[src/rtl/car_turn_ctrl.sv]
// Car turn controller: synchronized power/button inputs, per-button debounce,
// and a timed 90-degree turn FSM. Define TURN_CANCEL_EN to let the opposite button abort a turn.
module car_turn_ctrl #(
   parameter int DEBOUNCE_CYCLES = 1000000,
   parameter int TURN_CYCLES     = 100000000
) (
   input  logic       clk,
   input  logic       rst_n,
   input  logic       power_on,
   input  logic       turn_left,
   input  logic       turn_right,
   output logic       state,
   output logic       clockwise,
   output logic       degree,
   output logic [1:0] heading,
   output logic       turn_done
);

   // state  | meaning
   // IDLE   | waiting for a single debounced button rising edge while powered
   // TURN_L | counter-clockwise turn in progress
   // TURN_R | clockwise turn in progress
   // HOLD   | turn finished or cancelled; waits for both buttons released
   typedef enum logic [1:0] {IDLE, TURN_L, TURN_R, HOLD} fsm_t;

   localparam int DW = (DEBOUNCE_CYCLES > 1) ? $clog2(DEBOUNCE_CYCLES) : 1;
   localparam int TW = (TURN_CYCLES > 1) ? $clog2(TURN_CYCLES) : 1;
   localparam logic [DW-1:0] DB_LAST   = DW'(DEBOUNCE_CYCLES - 1);
   localparam logic [TW-1:0] TURN_LAST = TW'(TURN_CYCLES - 1);

   fsm_t fsm_q, fsm_d;

   logic [1:0]    pwr_sync_q, pwr_sync_d;
   // Button vectors: bit 0 = left, bit 1 = right.
   logic [1:0]    btn_s1_q, btn_s1_d;
   logic [1:0]    btn_s2_q, btn_s2_d;
   logic [1:0]    btn_deb_q, btn_deb_d;
   logic [1:0]    btn_prev_q, btn_prev_d;
   logic [DW-1:0] db_cnt_q [2];
   logic [DW-1:0] db_cnt_d [2];
   logic [TW-1:0] turn_cnt_q, turn_cnt_d;
   logic [1:0]    heading_q, heading_d;
   logic          turn_done_q, turn_done_d;

   logic          pwr_s;
   logic [1:0]    btn_rise;

   assign pwr_s    = pwr_sync_q[1];
   assign btn_rise = btn_deb_q & ~btn_prev_q;

   always_ff @(posedge clk or negedge rst_n) begin
      if (!rst_n) begin
         fsm_q       <= IDLE;
         pwr_sync_q  <= '0;
         btn_s1_q    <= '0;
         btn_s2_q    <= '0;
         btn_deb_q   <= '0;
         btn_prev_q  <= '0;
         for (int i = 0; i < 2; i++) db_cnt_q[i] <= '0;
         turn_cnt_q  <= '0;
         heading_q   <= '0;
         turn_done_q <= 1'b0;
      end else begin
         fsm_q       <= fsm_d;
         pwr_sync_q  <= pwr_sync_d;
         btn_s1_q    <= btn_s1_d;
         btn_s2_q    <= btn_s2_d;
         btn_deb_q   <= btn_deb_d;
         btn_prev_q  <= btn_prev_d;
         for (int i = 0; i < 2; i++) db_cnt_q[i] <= db_cnt_d[i];
         turn_cnt_q  <= turn_cnt_d;
         heading_q   <= heading_d;
         turn_done_q <= turn_done_d;
      end
   end

   // Synchronizers and debouncers; any return to the accepted level restarts the count.
   always_comb begin
      pwr_sync_d = {pwr_sync_q[0], power_on};
      btn_s1_d   = {turn_right, turn_left};
      btn_s2_d   = btn_s1_q;
      btn_prev_d = btn_deb_q;
      btn_deb_d  = btn_deb_q;
      for (int i = 0; i < 2; i++) begin
         db_cnt_d[i] = db_cnt_q[i];
         if (btn_s2_q[i] == btn_deb_q[i]) begin
            db_cnt_d[i] = '0;
         end else if (db_cnt_q[i] == DB_LAST) begin
            btn_deb_d[i] = btn_s2_q[i];
            db_cnt_d[i]  = '0;
         end else begin
            db_cnt_d[i] = db_cnt_q[i] + 1'b1;
         end
      end
   end

   always_comb begin
      fsm_d       = fsm_q;
      turn_cnt_d  = '0;
      heading_d   = heading_q;
      turn_done_d = 1'b0;
      case (fsm_q)
         IDLE: begin
            if (pwr_s) begin
               if (btn_rise[0] && !btn_deb_q[1]) begin
                  fsm_d = TURN_L;
               end else if (btn_rise[1] && !btn_deb_q[0]) begin
                  fsm_d = TURN_R;
               end
            end
         end
         TURN_L, TURN_R: begin
            if (!pwr_s) begin
               fsm_d = IDLE;
            end
`ifdef TURN_CANCEL_EN
            else if ((fsm_q == TURN_L && btn_rise[1]) || (fsm_q == TURN_R && btn_rise[0])) begin
               fsm_d = HOLD;
            end
`endif
            else if (turn_cnt_q == TURN_LAST) begin
               fsm_d       = HOLD;
               turn_done_d = 1'b1;
               heading_d   = (fsm_q == TURN_R) ? heading_q + 2'd1 : heading_q - 2'd1;
            end else begin
               turn_cnt_d = turn_cnt_q + 1'b1;
            end
         end
         HOLD: begin
            if (btn_deb_q == 2'b00) fsm_d = IDLE;
         end
         default: fsm_d = IDLE;
      endcase
   end

   always_comb begin
      state     = pwr_s;
      degree    = (fsm_q == TURN_L) || (fsm_q == TURN_R);
      clockwise = (fsm_q == TURN_R);
      heading   = heading_q;
      turn_done = turn_done_q;
   end

endmodule

[config.mk]
export PLATFORM = asap7
export DESIGN_NAME = car_turn_ctrl
export DESIGN_NICKNAME = d
export VERILOG_FILES = /design/src/rtl/car_turn_ctrl.sv
export SDC_FILE = /design/constraint.sdc
export NUM_CORES = 1
export LEC_CHECK = 0
export BUFFER_PORTS_ARGS = -buffer_cell BUFx2_ASAP7_75t_R
export CORE_UTILIZATION = 32
export CORNER = BC
export DETAILED_ROUTE_END_ITERATION = 10
export GPL_TIMING_DRIVEN = 0
export PLACE_DENSITY = 0.58
export SYNTH_ARGS = -nofsm -noshare
export SYNTH_HDL_FRONTEND = slang
export SYNTH_SLANG_ARGS = --single-unit
[constraint.sdc]
# times in ps, capacitances in fF
create_clock -name clk -period 292 [get_ports clk]
set_input_delay 58.4 -clock clk [delete_from_list [all_inputs] [get_ports clk]]
set_output_delay 58.4 -clock clk [all_outputs]
set_load 2 [all_outputs]
Word-level counts from Yosys, hierarchy flattened:

Index checks and enable logic that the tools add are counted.

* input port bits: 5
* register bits after elaboration: 82
* logic and storage cells: 63
* output and inout port bits: 6

* add/sub/neg operators: 5
* reduce and logical (&&, ||, !) cells: 12
* bitwise operators: 4
* muxes and demuxes: 18
* eq/ne operators: 12

Operator list (number)
* 2-to-1 mux 27 bit: 3
* 2-to-1 mux 20 bit: 4
* adder 20 x 1 -> 20 bit (second input constant): 2
* == test 20 bit (second input constant): 2
* adder 27 x 1 -> 27 bit (second input constant): 1
* == test 27 bit (second input constant): 1
* 2-to-1 mux 2 bit: 7
* inequality test 3 bit (second input constant): 2
* case mux 2 bit (3 select lines): 1
* == test 2 bit (second input constant): 2
* zero test 2 bit: 2
* inequality test 2 bit (second input constant): 2
* AND reduction 2 bit: 2
* AND reduction 4 bit: 1
* 2-to-1 mux 1 bit: 3
* AND reduction 3 bit: 1
* adder 2 x 1 -> 2 bit (second input constant): 1
* AND 2 bit: 1
* == test 1 bit: 2
* == test 2 x 1 -> 1 bit (second input constant): 1
* logical AND 1 bit: 2
* zero test 1 bit: 2
* inverter 1 bit: 2
* inverter 2 bit: 1
* other kinds (3): 3

Depth between registers and ports, before layout:

Gate-level depths: netlist (run 1).

* depth after elaboration: 7
* mapped depth: 8
* mapped depth without buffers: 5

Worst setup path before layout (run 1):

OpenSTA, ideal clock, no wires.

* path type: flip-flop to flip-flop
* start: register db_cnt_q[0] in the netlist's numbering
* end: register db_cnt_q[17] in the netlist's numbering
* library setup time: 14.7 ps
* data required time: 277.3 ps
* path buffers: 1
* setup slack: 54.2 ps
* cell stages (with the launch flop): 7
* clock period less this slack: 237.8 ps
* arrival time: 223.1 ps
* cell sequence: DFFASRHQNx1 -> OR5x1 -> OR5x1 -> BUFx2 -> OR4x1 -> XOR2x2 -> AND2x2

RTL lines
* start: declaration: RTL line 39 `logic [DW-1:0] db_cnt_q [2];`

==> results of run 1 <==
## final cells by class
class / instances / area share (%)
clock inverter: 3 / 0.352
sequential: 82 / 46.9
clock buffer: 12 / 2.44
buffer: 11 / 1.54
timing repair buffer: 10 / 1.10
tap: 98 / 4.31
multi-input combinational: 235 / 36.0
tie: 82 / 5.41
inverter: 29 / 1.92
## stage by stage
stage          instances  hold slack [ps]  instance area [µm²]
2_1_floorplan        439             30.8                 60.8
3_3_place_gp         547             31.5                 64.4
3_5_place_dp         547             31.6                 64.4
4_1_cts              562             5.68                 66.2
5_1_grt              562             3.01                 66.2
6_report             562             7.37                 66.2
## flip-flops by register name, indices dropped and copies added (netlist names)
| register | flops |
|---|---|
| btn_prev_q | 2 |
| turn_done | 1 |
| fsm_q | 2 |
| btn_deb_q | 2 |
| heading | 2 |
| btn_s1_q | 2 |
| pwr_sync_q | 2 |
| db_cnt_q | 40 |
| btn_s2_q | 2 |
| turn_cnt_q | 27 |
## where the power goes
group / total, W / switching, W / leakage, nW / internal, W
registers: 0.000248 / 0.00000469 / 8.30 / 0.000243
clock network: 0.000295 / 0.000147 / 1.53 / 0.000148
logic: 0.0000332 / 0.0000248 / 19.4 / 0.00000840
## cells in the final DEF, fill, tap and decap left out, types with 4 or more instances in the layout
cell type	count
DFFASRHQNx1	82
TIEHIx1	82
AND3x1	51
NAND2x1	35
INVx1	29
OR3x1	25
OAI21x1	18
OR2x2	16
AND2x2	15
OR4x1	15
BUFx2	14
XOR2x2	12
BUFx4	9
XNOR2x2	8
OR5x1	6
AND4x1	6
BUFx3	5
AOI21x1	5
OR3x4	4
NOR2x1	4
OA211x2	4
## worst max-delay path, cell delays in order, from the launching register on
cell	delay [ps]
DFFASRHQNx1	56
OR5x1	45
OR5x1	34
BUFx2	24
OR4x1	36
XOR2x2	28
AND2x2	14
## routing by layer
metal / up-vias / share of wire [%]
M1: 1340 / -
M3: 103 / 47
M6: 0 / 0
M7: - / 0
M4: 20 / 5.0
M5: 0 / 2.7
M2: 2052 / 45
## logic make-up (layout without fill, tap and decap cells)
| logic type | Yosys count | after routing | synth area share, % |
|---|---|---|---|
| AND/OR/NAND/NOR | 182 | 182 | 29.2 |
| AO/OA/AOI/OAI | 31 | 31 | 6.24 |
| other | 1 | 82 | 0.0764 |
| buffers and inverters | 40 | 65 | 4.00 |
| XOR/XNOR | 22 | 22 | 6.21 |
| flip-flops | 82 | 82 | 54.3 |
## worst paths after layout
path | start | to | slack (ps)
max in group asynchronous | rst_n | db_cnt_q[31] | 171
hold reg to reg | btn_s1_q[0] | btn_s2_q[0] | 32
setup / recovery | db_cnt_q[0] | db_cnt_q[17] | 40
setup reg to reg | db_cnt_q[0] | db_cnt_q[17] | 40
min in group asynchronous | rst_n | turn_cnt_q[6] | 62
hold / removal | turn_right | btn_s1_q[1] | 7
==> results_dict.tcl, run 1 <==
set metrics [dict create \
    status "complete, no violations" \
    async_reset_ff_share_pct 100 \
    clock_latency_ps 48 \
    m3_usage_pct 8.80 \
    relSlewSlack_pct 13.4 \
    routed_wl_um 887 \
    finalSetupViolCount 0 \
    num_rows 49 \
    dieArea_um2 236 \
    syn_area_um2 57.3 \
    yosys_register_bits 82 \
    hpwl_um 598 \
    path_class "reg -> reg" \
    wl_per_cell_um 1.58 \
    start_kind "flop" \
    cts_resized 0 \
    layout.area.seq_um2 31.1 \
    synthFlopType "DFFASRHQNx1" \
    min_period_ps 252 \
    clk_pin_slew_ps 19 \
    post-place-ws_ps 45.0 \
    use_m2_pct 11.9 \
    synth_common_cells "82 x DFFASRHQNx1, 51 x AND3x1, 35 x NAND2x1" \
    yosys.cell_count.top_type "DFFASRHQNx1" \
    cts_made_buffers 9 \
    arrival_ps 286 \
    m3_length_um 418 \
    tns_ps 0 \
    grt.busiest_layer "M2" \
    fin_util_pct 37.5 \
    use_m4_pct 1.29 \
    synth_top_cell_area_share_pct 54.3 \
    powerDensity_nw_per_um2 8700 \
    hold_path.class "in -> reg" \
    cts_tree "built" \
    p_leak_nw 29.2 \
    gp_congestion 0.527 \
    wl_m4_um 44 \
    synth_area_per_cell_um2 0.160 \
    multiInputGateArea_um2 23.8 \
    io_buffers 10 \
    num_vias 3515 \
    drc_errors 0 \
    timing.final.crit_share_pct 86.4 \
    skew_ps 3.32 \
    drv_slew 0 \
    yosysSeqAreaShare_pct 54.3 \
    synth.distinct_cells 30 \
    grt_overflow 0 \
    power_w 0.000576 \
    fmaxAchievable_mhz 3960 \
    n_antenna_cell 0 \
    ir_worst_vdd_mv 2.62 \
    postCtsSetupBuffers 0 \
    r2r_cells 6 \
    rsz0062_at_grt "no" \
    grt_max_degree 83 \
    finalHoldViolCount 0 \
    drv_cap 0 \
    setup_slack_ps 39.7 \
    drt-initial-drc-count 101 \
    clock-sinks 82 \
    start_util_pct 32.4 \
    hold_path_depth 1 \
    worstMarginPinSlew_ps 277 \
    worstPathRequired_ps 326 \
    htreeDepth 3 \
    coreArea_um2 176 \
    grt_pass1_wl_um 1480 \
    yosys.area.top_type "DFFASRHQNx1" \
    track_usage_pct 4.87 \
    ios 11 \
    syn_to_final_growth_pct 15.7 \
    synthTopCellsByArea "DFFASRHQNx1 54%, AND3x1 7.8%, NAND2x1 5.3%" \
    drive_above_1_share_pct 21.6 \
    num-fill-cells 826 \
    endpoint_kind "flop" \
    clk_path_buf_depth 2 \
    die_w_um 15.4 \
    via_per_inst 6.25 \
    cts_root_buffer "BUFx4" \
    m2_length_um 400 \
    yosys_warnings 1 \
    die_h_um 15.4 \
    grt_pass1_vias 3211 \
    hold_buffers 0 \
    nNetsFinal 465 \
    ant_nets 0 \
    syn-instance-count 358 \
    first_pass_iters 3 \
    crit_fanout 10 \
]
No activity file was read; power rests on OpenSTA's default activity.
==> run 2, diff against run 1 <==
--- a/config.mk
+++ b/config.mk
@@ -6,6 +6,7 @@
 export NUM_CORES = 1
 export LEC_CHECK = 0
 export BUFFER_PORTS_ARGS = -buffer_cell BUFx2_ASAP7_75t_R
+export CORE_ASPECT_RATIO = 0.6
 export CORE_UTILIZATION = 32
 export CORNER = BC
 export DETAILED_ROUTE_END_ITERATION = 10
==> results_dict.tcl, run 2 (same netlist as run 1, synthesis figures left out) <==
set metrics [dict create \
    rsz0062_at_grt "no" \
    htreeDepth 3 \
    num_vias 3540 \
    clk_pin_slew_ps 19 \
    relSlewSlack_pct 6.17 \
    start_util_pct 32.4 \
    syn_to_final_growth_pct 14.6 \
    dp.cells 525 \
    finalHoldViolCount 0 \
    skew_ps 3.73 \
    worstPathRequired_ps 327 \
    cts_tree "built" \
    p_leak_nw 29.2 \
    wl_m4_um 48 \
    via_per_inst 6.54 \
    hp-start "power_on" \
    routed_wl_um 897 \
    path_class "reg -> reg" \
    dieArea_um2 238 \
    coreArea_um2 177 \
    track_usage_pct 4.81 \
    postCtsSetupBuffers 0 \
    layout.area.seq_um2 31.1 \
    m2_length_um 423 \
    hold_buffers 0 \
    placed_area_um2 63.7 \
    clock-sinks 82 \
    r2r_cells 6 \
    whs_ps 7.90 \
    arrival_ps 287 \
    n_antenna_cell 0 \
    drt-initial-drc-count 108 \
    hold_path_depth 1 \
    tns_ps 0 \
    cts_resized 0 \
    hpwl_um 610 \
    powerDensity_nw_per_um2 8810 \
    status "complete, no violations" \
    grt_pass1_wl_um 1490 \
    reg_top3 "db_cnt_q (40), turn_cnt_q (27)" \
    start_kind "flop" \
    num-fill-cells 816 \
    layout_common_cells "82 x DFFASRHQNx1, 82 x TIEHIx1, 51 x AND3x1, 35 x NAND2x1, 29 x INVx1" \
    drive_above_1_share_pct 21.7 \
    die_h_um 12.4 \
    instances_no_fill 541 \
    clock_latency_ps 48 \
    wl_per_cell_um 1.66 \
    r2r-start "db_cnt_q[0]" \
    worstMarginPinSlew_ps 300 \
    drv_slew 0 \
    largest_register_ffs 40 \
    io_buffers 10 \
    crit_fanout 10 \
    grt_max_degree 83 \
    clk_path_buf_depth 2 \
    hold_path.class "in -> reg" \
    grt_pass1_vias 3150 \
    regMostFlops "db_cnt_q" \
    gp_congestion 0.532 \
    drv_cap 0 \
    multiInputGateArea_um2 23.8 \
    drc_errors 0 \
    first_pass_iters 3 \
    final_area_um2 65.6 \
    endpoint_kind "flop" \
    startpoint "db_cnt_q[0]" \
    nNetsFinal 465 \
    ir_worst_vdd_mv 3.51 \
    m3_length_um 410 \
    cts_made_buffers 9 \
    finalSetupViolCount 0 \
    cts_root_buffer "BUFx4" \
    ios 11 \
    die_w_um 19.3 \
    fmaxAchievable_mhz 3970 \
    ant_nets 0 \
    timing.final.crit_share_pct 86.3 \
    num_rows 38 \
    grt_overflow 0 \
    min_period_ps 252 \
]
## run 2: cell types whose count changed in the layout (fill, tap and decap cells not counted), sizes merged
cell,change
BUF,+2
INV,-1
## run 2: final cells by class
cell class | count | share of cell area (%)
Timing Repair Buffer | 10 | 1.11
Tap cell | 76 | 3.38
Buffer | 11 | 1.55
Sequential cell | 82 | 47.4
Clock inverter | 2 | 0.289
Multi-Input combinational cell | 235 | 36.3
Tie cell | 82 | 5.46
Clock buffer | 14 | 2.60
Inverter | 29 | 1.93
## run 2: per-layer routing
metal	share of wire [%]	up-vias	global-route usage, %
M3	46	106	8.47
M2	47	2074	12.5
M7	0	-	0
M5	1.7	0	1.05
M1	-	1341	-
M4	5.4	19	1.75
M6	0	0	0
## run 2: worst paths after layout
path	endpoint	slack, ps
min reg2reg	btn_s2_q[1]	29
max in group asynchronous	db_cnt_q[16]	162
max reg2reg	db_cnt_q[17]	40
min	pwr_sync_q[0]	8
min in group asynchronous	turn_cnt_q[7]	58
max	db_cnt_q[17]	40
## run 2: report_power, final
group / switching [W] / internal, W
clock network: 0.000149 / 0.000148
registers: 0.00000466 / 0.000243
logic: 0.0000250 / 0.00000841
total: 0.000179 / 0.000400
## run 2: critical path: stages, from the launching register on
cell	delay, ps
DFFASRHQNx1	56
OR5x1	46
OR5x1	34
BUFx2	23
OR4x1	36
XOR2x2	28
AND2x2	14
## run 2: stage by stage
stage,power [W],setup WS (ps),util [%]
2_1_floorplan,0.000277,54.2,-
3_3_place_gp,0.000288,45.1,36.1
3_5_place_dp,0.000289,45.0,36.1
4_1_cts,0.000584,41.4,37.1
5_1_grt,0.000599,33.4,37.1
6_report,0.000578,40.1,37.1
==> run 3, diff against run 2 <==
--- a/config.mk
+++ b/config.mk
@@ -6,12 +6,12 @@
 export NUM_CORES = 1
 export LEC_CHECK = 0
 export BUFFER_PORTS_ARGS = -buffer_cell BUFx2_ASAP7_75t_R
-export CORE_ASPECT_RATIO = 0.6
-export CORE_UTILIZATION = 32
+export CORE_ASPECT_RATIO = 0.5
+export CORE_UTILIZATION = 61
 export CORNER = BC
 export DETAILED_ROUTE_END_ITERATION = 10
 export GPL_TIMING_DRIVEN = 0
-export PLACE_DENSITY = 0.58
+export PLACE_DENSITY = 0.89
 export SYNTH_ARGS = -nofsm -noshare
 export SYNTH_HDL_FRONTEND = slang
 export SYNTH_SLANG_ARGS = --single-unit
==> results_dict.tcl, run 3 (same netlist as run 1, synthesis figures left out) <==
set metrics [dict create \
    num_rows 25 \
    routed_wl_um 829 \
    die_w_um 15.7 \
    cp_common_cell "OR5x1" \
    syn_to_final_growth_pct 13.1 \
    drv_cap 0 \
    num_vias 3558 \
    via_per_inst 6.91 \
    powerDensity_nw_per_um2 8610 \
    worstPathRequired_ps 326 \
    path_cells "OR5x1 > OR5x1 > BUFx2 > OR4x1 > XOR2x2 > AND2x2" \
    ant_nets 0 \
    reg_top3 "db_cnt_q (40), turn_cnt_q (27)" \
    grt_max_degree 83 \
    grt_overflow 0 \
    drc_errors 0 \
    skew_ps 3.42 \
    nNetsFinal 465 \
    grt_pass1_vias 3333 \
    n_antenna_cell 0 \
    post-place-ws_ps 44.8 \
    arrival_ps 286 \
    htreeDepth 3 \
    p_int_w 0.000390 \
    clk_path_buf_depth 2 \
    path_class "reg -> reg" \
    num-fill-cells 442 \
    regMostFlops "db_cnt_q" \
    finalSetupViolCount 0 \
    instances_no_fill 515 \
    layout_common_cells "82 x DFFASRHQNx1, 82 x TIEHIx1, 51 x AND3x1, 35 x NAND2x1, 29 x INVx1" \
    ir_worst_vdd_mv 2.85 \
    cts_resized 0 \
    clk_pin_slew_ps 18 \
    combPwrFrac_pct 6.0 \
    cts_made_buffers 9 \
    fmaxAchievable_mhz 3960 \
    first_pass_iters 3 \
    clock-sinks 82 \
    drv_slew 0 \
    track_usage_pct 7.94 \
    power.share.sequential_pct 44.5 \
    cts_root_buffer "BUFx4" \
    drive_above_1_share_pct 21.7 \
    setup_slack_ps 39.6 \
    rsz0062_at_grt "no" \
    relSlewSlack_pct 14.3 \
    wl_per_cell_um 1.61 \
    drt-initial-drc-count 119 \
    timing.final.crit_share_pct 86.4 \
    die_h_um 8.85 \
    ios 11 \
    p_sw_w 0.000167 \
    finalHoldViolCount 0 \
    endpoint_kind "flop" \
    cpPeakStageDelay_ps 56 \
    dp.cells 499 \
    crit_fanout 10 \
    crit_path_top_delay_cell "DFFASRHQNx1" \
    clock_latency_ps 48 \
    hold_path.class "in -> reg" \
    worstMarginPinSlew_ps 274 \
    whs_ps 8.26 \
    p_leak_nw 29.1 \
    min_period_ps 252 \
    start_kind "flop" \
    hold_buffers 0 \
    dieArea_um2 139 \
    tns_ps 0 \
    fin_util_pct 70.2 \
    cts_tree "built" \
    grt_pass1_wl_um 1430 \
    coreArea_um2 92.2 \
    hpwl_um 577 \
    postCtsSetupBuffers 0 \
    start_util_pct 62.1 \
    p_sw_share_pct 30.0 \
    io_buffers 10 \
    largest_register_ffs 40 \
    clockPowerShare_pct 49.5 \
    status "complete, no violations" \
    gp_congestion 0.567 \
]
==> run 3: changes by cell type in the layout (fill, tap and decap cells not counted), sizes merged <==
cell,before,now
BUF,35,36
INV,31,30
==> run 3: per-stage QoR <==
| stage | cell area, µm² | power [W] |
|---|---|---|
| 6_report | 64.7 | 0.000557 |
| 5_1_grt | 64.7 | 0.000572 |
| 4_1_cts | 64.7 | 0.000559 |
| 3_5_place_dp | 63.0 | 0.000288 |
| 3_3_place_gp | 63.0 | 0.000287 |
| 2_1_floorplan | 60.8 | 0.000277 |
==> run 3: critical path: cells and delay by family (launching register included) <==
family,cells,cell delay [ps]
XOR/XNOR,1,28
flip-flops,1,56
AND/OR/NAND/NOR,4,131
buffers and inverters,1,24
==> run 3: layout make-up <==
type	count	area, µm²	share of cell area (%)
clock inverter	1	0.0729	0.113
tie	82	3.59	5.54
tap	50	1.46	2.25
buffer	11	1.02	1.58
multi-input combinational	235	23.8	36.8
timing repair buffer	10	0.729	1.13
clock buffer	15	1.68	2.59
inverter	29	1.27	1.96
sequential	82	31.1	48.0
==> run 3: path summary, 6_finish.rpt <==
kind                       slack, ps  cells past startpoint        endpoint     startpoint
max                               40                      6    db_cnt_q[17]    db_cnt_q[0]
min                                8                      1     btn_s1_q[1]     turn_right
max reg2reg                       40                      6    db_cnt_q[17]    db_cnt_q[0]
min reg2reg                       30                      1   pwr_sync_q[1]  pwr_sync_q[0]
max in group asynchronous        173                      1    db_cnt_q[19]          rst_n
min in group asynchronous         59                      1  turn_cnt_q[15]          rst_n
==> run 3: power groups by stage <==
stage / Clock (W) / Sequential (W) / Combinational, W
after floorplan: 0 / 0.000254 / 0.0000221
after global placement: 0 / 0.000255 / 0.0000325
after detailed placement: 0 / 0.000255 / 0.0000328
after CTS: 0.000278 / 0.000248 / 0.0000329
after global routing: 0.000289 / 0.000248 / 0.0000356
final: 0.000276 / 0.000248 / 0.0000333
==> run 3: routing by layer <==
layer	wire length, µm	global-route usage [%]	part of all wire [%]
M3	436	15.9	53
M5	20	2.69	2.4
M2	308	17.4	37
M6	0	0	0
M4	63	2.94	7.6
M7	0	0	0
